$ cat src/rtl/mux_n_1_stream_pkg.sv
// mux_n_1_stream_pkg: shared state encoding and default sizes for the stream mux.
package mux_n_1_stream_pkg;
   localparam int DEF_WIDTH = 2;
   localparam int DEF_N_CH  = 4;
   typedef enum logic {MUXS_IDLE = 1'b0, MUXS_LOCKED = 1'b1} state_t;
endpackage

$ cat src/rtl/mux_n_1_stream_if.sv
// mux_n_1_stream_if: producer-side channels and consumer-side output of the stream mux.
interface mux_n_1_stream_if
   import mux_n_1_stream_pkg::*;
   #(parameter int WIDTH = DEF_WIDTH, parameter int N_CH = DEF_N_CH);
   logic [N_CH*WIDTH-1:0] in_data;
   logic [N_CH-1:0]       in_valid;
   logic [N_CH-1:0]       in_last;
   logic [N_CH-1:0]       in_ready;
   logic [WIDTH-1:0]      out_data;
   logic                  out_valid;
   logic                  out_last;
   logic                  out_ready;
   modport master (output in_data, in_valid, in_last, out_ready,
                   input in_ready, out_data, out_valid, out_last);
   modport slave (input in_data, in_valid, in_last, out_ready,
                  output in_ready, out_data, out_valid, out_last);
endinterface

$ cat src/rtl/mux_n_1_comb.sv
// mux_n_1_comb: combinational WIDTH-bit N_CH:1 selector; out-of-range select yields zero.
module mux_n_1_comb
   import mux_n_1_stream_pkg::*;
   #(parameter int WIDTH = DEF_WIDTH, parameter int N_CH = DEF_N_CH, parameter int SEL_W = 2)
   (input  logic [N_CH*WIDTH-1:0] din,
    input  logic [SEL_W-1:0]      sel,
    output logic [WIDTH-1:0]      dout);
   always_comb begin
      dout = '0;
      for (int i = 0; i < N_CH; i++) dout = (sel == SEL_W'(i)) ? din[i*WIDTH +: WIDTH] : dout;
   end
endmodule

$ cat src/rtl/mux_n_1_stream.sv
// mux_n_1_stream: packet-locked N_CH:1 stream mux with registered output stage.
// Optional round-robin IDLE selection under MUX_N_1_STREAM_RR_EN (adds rr_mode).
module mux_n_1_stream
   import mux_n_1_stream_pkg::*;
   #(parameter int WIDTH = DEF_WIDTH, parameter int N_CH = DEF_N_CH, parameter int SEL_W = 2)
   (input  logic             clk,
    input  logic             reset_L,
    mux_n_1_stream_if.slave  s,
`ifdef MUX_N_1_STREAM_RR_EN
    input  logic             rr_mode,
`endif
    input  logic [SEL_W-1:0] sel,
    output logic [SEL_W-1:0] active_ch,
    output logic             err_sel);
   state_t           state, state_nx;
   logic             ld, sel_ok, pick_ok, xfer, rr, rr_hit, mux_last;
   logic [SEL_W-1:0] eff_ch, rr_ch;
   logic [WIDTH-1:0] mux_data;
`ifdef MUX_N_1_STREAM_RR_EN
   assign rr = rr_mode;
   // Descending distance so the nearest valid channel after active_ch wins.
   always_comb begin
      rr_ch  = active_ch;
      rr_hit = 1'b0;
      for (int k = N_CH; k >= 1; k--)
         for (int i = 0; i < N_CH; i++)
            if ((int'(active_ch) + k) % N_CH == i && s.in_valid[i]) begin
               rr_ch  = SEL_W'(i);
               rr_hit = 1'b1;
            end
   end
`else
   assign rr     = 1'b0;
   assign rr_ch  = '0;
   assign rr_hit = 1'b0;
`endif
   always_comb begin
      ld       = !s.out_valid || s.out_ready;
      sel_ok   = int'(sel) < N_CH;
      eff_ch   = (state == MUXS_LOCKED) ? active_ch : rr ? rr_ch : sel;
      pick_ok  = (state == MUXS_LOCKED) || (rr ? rr_hit : sel_ok);
      s.in_ready = '0;
      for (int i = 0; i < N_CH; i++) s.in_ready[i] = reset_L && ld && pick_ok && eff_ch == SEL_W'(i);
      xfer     = |(s.in_ready & s.in_valid);
      state_nx = xfer ? (mux_last ? MUXS_IDLE : MUXS_LOCKED) : state;
   end
   mux_n_1_comb #(.WIDTH(WIDTH), .N_CH(N_CH), .SEL_W(SEL_W)) u_data
      (.din(s.in_data), .sel(eff_ch), .dout(mux_data));
   mux_n_1_comb #(.WIDTH(1), .N_CH(N_CH), .SEL_W(SEL_W)) u_last
      (.din(s.in_last), .sel(eff_ch), .dout(mux_last));
   always_ff @(posedge clk or negedge reset_L)
      if (!reset_L) state <= MUXS_IDLE;
      else state <= state_nx;
   always_ff @(posedge clk or negedge reset_L)
      if (!reset_L) begin
         active_ch   <= '0;
         err_sel     <= 1'b0;
         s.out_data  <= '0;
         s.out_valid <= 1'b0;
         s.out_last  <= 1'b0;
      end else begin
         if (xfer) begin
            active_ch   <= eff_ch;
            s.out_data  <= mux_data;
            s.out_last  <= mux_last;
            s.out_valid <= 1'b1;
         end else if (s.out_ready) s.out_valid <= 1'b0;
         if (state == MUXS_IDLE && !rr && !sel_ok) err_sel <= 1'b1;
      end
endmodule

$ cat src/flat_wrapper.sv
// flat-port wrapper written by rule: the top's interface ports become plain ports
module mux_n_1_stream_flat import mux_n_1_stream_pkg::*;
#(parameter int WIDTH = DEF_WIDTH, parameter int N_CH = DEF_N_CH, parameter int SEL_W = 2)
  (clk, reset_L, sel, active_ch, err_sel, s_in_data, s_in_valid, s_in_last, s_out_ready, s_in_ready, s_out_data, s_out_valid, s_out_last);
  mux_n_1_stream_if #(.WIDTH(WIDTH), .N_CH(N_CH)) s_i ();
  input  logic clk;
  input  logic reset_L;
  input  logic [SEL_W-1:0] sel;
  output logic [SEL_W-1:0] active_ch;
  output logic err_sel;
  input wire logic [$bits(s_i.in_data)-1:0] s_in_data;
  input wire logic [$bits(s_i.in_valid)-1:0] s_in_valid;
  input wire logic [$bits(s_i.in_last)-1:0] s_in_last;
  input wire logic [$bits(s_i.out_ready)-1:0] s_out_ready;
  output wire logic [$bits(s_i.in_ready)-1:0] s_in_ready;
  output wire logic [$bits(s_i.out_data)-1:0] s_out_data;
  output wire logic [$bits(s_i.out_valid)-1:0] s_out_valid;
  output wire logic [$bits(s_i.out_last)-1:0] s_out_last;
  assign s_i.in_data = s_in_data;
  assign s_i.in_valid = s_in_valid;
  assign s_i.in_last = s_in_last;
  assign s_i.out_ready = s_out_ready;
  assign s_in_ready = s_i.in_ready;
  assign s_out_data = s_i.out_data;
  assign s_out_valid = s_i.out_valid;
  assign s_out_last = s_i.out_last;
  mux_n_1_stream #(.WIDTH(WIDTH), .N_CH(N_CH), .SEL_W(SEL_W)) u_core (.clk(clk), .reset_L(reset_L), .s(s_i), .sel(sel), .active_ch(active_ch), .err_sel(err_sel));
endmodule
$ cat config.mk
export PLATFORM = ihp-sg13g2
export DESIGN_NAME = mux_n_1_stream_flat
export DESIGN_NICKNAME = d
export VERILOG_FILES = /design/src/rtl/mux_n_1_stream_pkg.sv /design/src/rtl/mux_n_1_stream_if.sv /design/src/rtl/mux_n_1_comb.sv /design/src/rtl/mux_n_1_stream.sv /design/src/flat_wrapper.sv
export SDC_FILE = /design/constraint.sdc
export NUM_CORES = 1
export LEC_CHECK = 0
export ABC_AREA = 0
export BUFFER_PORTS_ARGS = -buffer_cell sg13g2_buf_2
export CAP_MARGIN = 20
export CELL_PAD_IN_SITES_DETAIL_PLACEMENT = 0
export CELL_PAD_IN_SITES_GLOBAL_PLACEMENT = 1
export CORE_AREA = 25 25 88 91
export DETAILED_ROUTE_END_ITERATION = 6
export DIE_AREA = 0 0 113 116
export GPL_TIMING_DRIVEN = 0
export PLACE_DENSITY_LB_ADDON = 0.05
export RECOVER_POWER = 100
export SYNTH_ARGS = -nofsm -noshare
export SYNTH_HDL_FRONTEND = slang
export SYNTH_HIERARCHICAL = 1
export SYNTH_SLANG_ARGS = --single-unit
$ cat constraint.sdc
create_clock -name clk -period 2.7 [get_ports clk]
set_clock_uncertainty 0.15 [all_clocks]
set_input_delay 0.135 -clock clk [delete_from_list [all_inputs] [get_ports clk]]
set_output_delay 0.135 -clock clk [all_outputs]
set_load 0.05 [all_outputs]
==> run metrics, run 1 <==
reg2reg path depth 6; CP Class reg -> reg; Final ANT Viol Nets 0; Cells after Synth 40; critical path fanouts, max 8; wire per inst about 31 um; initial core utilization 0.208; Worst-Skew Late Latency 150 ps; Avg Inst Size Synth 20.9 um^2; CTS buffer count 3; fmax about 620 MHz; fin crit share 0.602; GP Congestion around 0.52; Slowest cell on crit path mux4_1; DIE AREA between 0.01 and 0.015 mm^2; reg2reg end u_core/active_ch[0]; GRT Residual Overflow 0; max-fanout violation count 0; Worst setup EP type flop; R2R setup slack about 1100 ps; final hold viol count 0; crit-path cells mux2_2 > buf_1 > buf_1 > mux4_1 > nand2_1 > mux2_1; Worst VDD drop 1.54 mV; Critical Path RT 2580 ps; clock transition at the registers of the reported paths approximately 50 ps; synth top area cells dfrbpq_1, mux4_1, mux2_1; endpoints failing setup 0; Mapped Area roughly 830 um^2; Clock Sink Count 7; post-CTS setup buffer count 0; Synth top area share 0.411; root buffer cell buf_2; routed vias just under 400; Worst setup SP type flop; Leakage 183 nW; # IOs 32; RSZ-0062 raised after global routing false; Hold Path Sink u_core/s.out_valid; Yosys cell types 17; Initial DRT Pass Iterations 2; Worst Path Arrival roughly 1500 ps; synthesis-to-finish area growth 35.4%; Crit path max-delay family multiplexers; Synthesized Nets 61; first-pass GRT wire length around 3500 um; slowest cell delay on critical path around 250 ps; Buf+Inv Stages, Crit Path 2; cell mode on critical path buf_1; final max-slew violation count 0; die height between 100 and 150 um; drt drc 0; Worst Hold Class in -> reg; post-cts resize count 0; worst slew pin tran 244 ps; Die Wd 113 um; largest net degree at the start of global routing 9; CORE AREA 0.00401 mm^2; most common library cell in the layout ignoring fill and taps buf_2; commonest non-fill, non-tap cells in the layout buf_2, buf_1, dfrbpq_1; Hold Path Cell Cnt 3; setup TNS 0 ps; status finished clean; PD cells 561 mW/mm^2; port buffer count 30; Worst Hold Launch s_out_ready; CTS tree done; Max Root-Sink Buffers 2; Tot GR Track Use 0.0264; Final min period about 1600 ps; ratio of cells with drive above 1 in the final layout 0.325; Via density 5.03; final layout net count 99; Syn. warnings 6; placed cell areas approximately 0.0011 mm^2; Iteration-0 DRC Markers 18; hold buffers post-CTS 1; sequential fraction of the synthesis area 0.411; slew margin rel. 0.903; FF+latch count, synth 7; Synth area leader dfrbpq_1; fin area ~0.0011 mm^2; tap cell count 0; initial antenna violation count 0; max_cap viols 0; DP HPWL 2030 um; R2R Path Start u_core/state; floorplan row count 17; Total Wirelength between 2000 and 2500 um; vias in the first global route approximately 460; CTS H-tree depth 1; n_diodes 0
-- routing by layer --
| layer | up-vias | wire [um] | GRT usage |
|---|---|---|---|
| Metal1 | 224 | - | - |
| Metal2 | 163 | 1090 | 0.0520 |
| Metal3 | 0 | 1300 | 0.0529 |
| Metal4 | 0 | 0 | 0 |
| Metal5 | - | 0 | 0 |
-- where the power goes --
part           internal, mW  switching, mW  total [mW]
Sequential            0.212         0.0219       0.234
Clock                0.0230         0.0231      0.0463
Combinational         0.155          0.199       0.354
Total                 0.390          0.244       0.634
-- synth_stat cells, drive strengths merged --
master	count
o21ai	1
inv	4
nand2b	1
buf	2
mux2	8
tielo	1
nor2b	1
a21oi	2
and2	1
nor3	4
a21o	1
dfrbpq	7
mux4	4
nand2	3
-- area by class of cell --
type	instances	area, um^2
clock buffers	3	27.2
tie cells	1	7.26
clock inverters	1	5.44
fillers	289	2880
repair buffers	33	283
flip-flops and latches	7	343
inverters	4	21.8
multi-input cells	26	428
plain buffers	2	14.5
-- worst max path at each step --
| stage | startpoint | to | slack [ps] | cells past startpoint |
|---|---|---|---|---|
| after CTS | u_core/state | u_core/active_ch[0] | 1140 | 6 |
| after global routing | u_core/state | s_in_ready[3] | 920 | 6 |
| final | u_core/state | u_core/active_ch[0] | 1070 | 6 |
| after global placement | u_core/state | u_core/state | 1300 | 6 |
| after detailed placement | u_core/state | u_core/active_ch[0] | 1160 | 6 |
| after floorplan | u_core/active_ch[1] | s_in_ready[0] | 1270 | 3 |
-- state kept, by name, summed over array words and instances, names as in the netlist --
| name | cells |
|---|---|
| u_core/s.out_valid | 1 |
| u_core/active_ch | 2 |
| u_core/s.out_last | 1 |
| u_core/s.out_data | 2 |
| u_core/state | 1 |
-- tightest hold or removal path: stages --
cell and delay [ps]:
buf_2 50, nand2b_1 90, nand2_1 50
-- logic make-up (layout without fill, tap and decap cells) --
family / after synthesis / in the layout / share of synthesized area
mux: 12 / 12 / 0.363
simple gates: 10 / 10 / 0.107
flops: 7 / 7 / 0.411
buf+inv: 6 / 43 / 0.0630
compound gates: 4 / 4 / 0.0478
other cells: 1 / 1 / 0.00870
-- through the flow --
stage	utilization	power (mW)	hold slack (ps)	setup slack, ps	instances
after floorplan	-	0.528	82.0	1270	40
after global placement	0.276	0.626	162	1300	70
after detailed placement	0.280	0.626	156	1160	72
after CTS	0.292	0.676	58.9	1140	77
after global routing	0.282	0.680	58.2	919	77
final	0.282	0.634	66.7	1070	77
(Power assumes the default switching activity.)
==> run 2: changes to the inputs <==
clock period = 1.6 ns   (was 2.7 ns; I/O delays follow)
==> run 2 against run 1 <==
Core utilization up 0.59 points. Maximum frequency up 13%. Wire length down 0.13%. Non-clock buffer count did not move. Worst setup slack got worse by 920 ps. Sequential power up 68%. Clock-buffer cell count is the same.
==> run metrics, run 2 (same netlist as run 1, synthesis figures left out) <==
CP Class reg -> reg; vias in the first global route between 400 and 500; initial antenna violation count 0; routed vias between 300 and 400; Worst Path Arrival about 1300 ps; fmax 693 MHz; commonest non-fill, non-tap cells in the layout buf_2, buf_1, dfrbpq_1; worst slew pin tran between 200 and 250 ps; setup TNS 0 ps; CORE AREA ~0.004 mm^2; status finished clean; n_diodes 0; slowest cell delay on critical path between 200 and 250 ps; clock transition at the registers of the reported paths 50 ps; Worst Hold Slack approximately 4.8 ps; root buffer cell buf_2; critical path fanouts, max 8; RSZ-0062 raised after global routing false; GR Util Metal3 0.0529; final hold viol count 0; wire per inst between 30 and 40 um; first-pass GRT wire length ~3500 um; switching part of the total power 0.379; Top Registers u_core/active_ch x2, u_core/s.out_data x2; Max Root-Sink Buffers 2; fin worst setup slack 156 ps; Switch Pwr approximately 0.42 mW; Via density 5.00; Final ANT Viol Nets 0; port buffer count 30; GRT Residual Overflow 0; initial core utilization 0.208; tap cell count 0; Metal2 global-route usage 0.0520; Leakage ~180 nW; fin crit share 0.902; sequential share of power 0.359; max-fanout violation count 0; global-route Metal4 utilization 0; DP HPWL 2030 um; Power, Total about 1.1 mW; placed cell areas between 0.001 and 0.0015 mm^2; Worst-Skew Late Latency 150 ps; die height 116 um; Initial DRT Pass Iterations 2; Final min period ~1400 ps; floorplan row count 17; Setup WS pre-CTS between 60 and 70 ps; max_cap viols 0; Clock Sink Count 7; most used routing layer Metal3; Slowest cell on crit path mux4_1; P_int approximately 0.68 mW; Worst setup SP type flop; Worst setup EP type flop; Logic pwr share 0.570; crit-path cells mux2_2 > buf_8 > buf_2 > mux4_1 > nand2_2 > mux2_1; DIE AREA 0.0131 mm^2; Iteration-0 DRC Markers 14; Die Wd roughly 110 um; CTS tree done; Worst VDD drop approximately 2.6 mV; synthesis-to-finish area growth 38.3%; Tot GR Track Use 0.0264; GP Congestion roughly 0.52; drt drc 0; final layout net count between 90 and 100; post-CTS setup buffer count 0; Total Wirelength around 2400 um; Critical Path RT ~1500 ps; Worst Hold Class in -> reg; slew margin rel. 0.909; fin area approximately 0.0012 mm^2; endpoints failing setup 0; Clk network pwr share 0.071; CTS H-tree depth 1; CTS buffer count 3; PD cells 951 mW/mm^2; final max-slew violation count 0; # IOs 32; most common library cell in the layout ignoring fill and taps buf_2; ratio of cells with drive above 1 in the final layout 0.377; largest net degree at the start of global routing 9
run 2: cell types whose count changed in the layout (fill, tap and decap cells not counted):
cell and change:
nand2_1 -1, buf_8 +1, nand2_2 +1, buf_1 -3, buf_2 +2
run 2: metrics by stage:
stage	std cells	utilization
after detailed placement	72	0.280
final	77	0.288
after floorplan	40	-
after CTS	77	0.292
after global routing	77	0.288
after global placement	70	0.276
run 2: per-layer routing:
metal	wire, um	up-vias
Metal1	-	224
Metal2	1090	161
Metal3	1300	0
Metal4	0	0
Metal5	0	-
run 2: power by group through the flow:
stage               clock network, mW  logic [mW]  registers (mW)
global route                   0.0935       0.676           0.407
detailed placement                  0       0.654           0.403
CTS                            0.0840       0.657           0.400
floorplan                           0       0.380           0.511
finish                         0.0780       0.626           0.394
global placement                    0       0.655           0.402
run 2: layout make-up:
class	count	area [um^2]
Fill cell	288	2860
Clock inverter	1	5.44
Sequential cell	7	343
Timing Repair Buffer	33	287
Multi-Input combinational cell	26	432
Buffer	2	30.8
Clock buffer	3	27.2
Inverter	4	21.8
Tie cell	1	7.26
run 2: final timing paths:
| check | slack, ps | endpoint | cells past startpoint | start |
|---|---|---|---|---|
| worst max register to register | 160 | u_core/active_ch[0] | 6 | u_core/state |
| worst min register to register | 170 | u_core/s.out_last | 1 | u_core/s.out_last |
| min in group asynchronous | 320 | u_core/state | 2 | reset_L |
| worst min-delay path | 5 | u_core/s.out_valid | 3 | s_out_ready |
| worst max-delay path | 160 | u_core/active_ch[0] | 6 | u_core/state |
| max in group asynchronous | 720 | u_core/s.out_valid | 3 | reset_L |
run 2: worst max-delay path, delay by kind of cell (launching register included):
kind | cells | cell delay, ps
mux | 3 | 610
flops | 1 | 230
buf+inv | 2 | 210
simple gates | 1 | 130
run 2: timing repair:
item,4_1_cts,5_1_grt
resized for setup,0,1
endpoints found under the setup margin,0,6
hold endpoints to repair,1,0
hold buffers,1,0
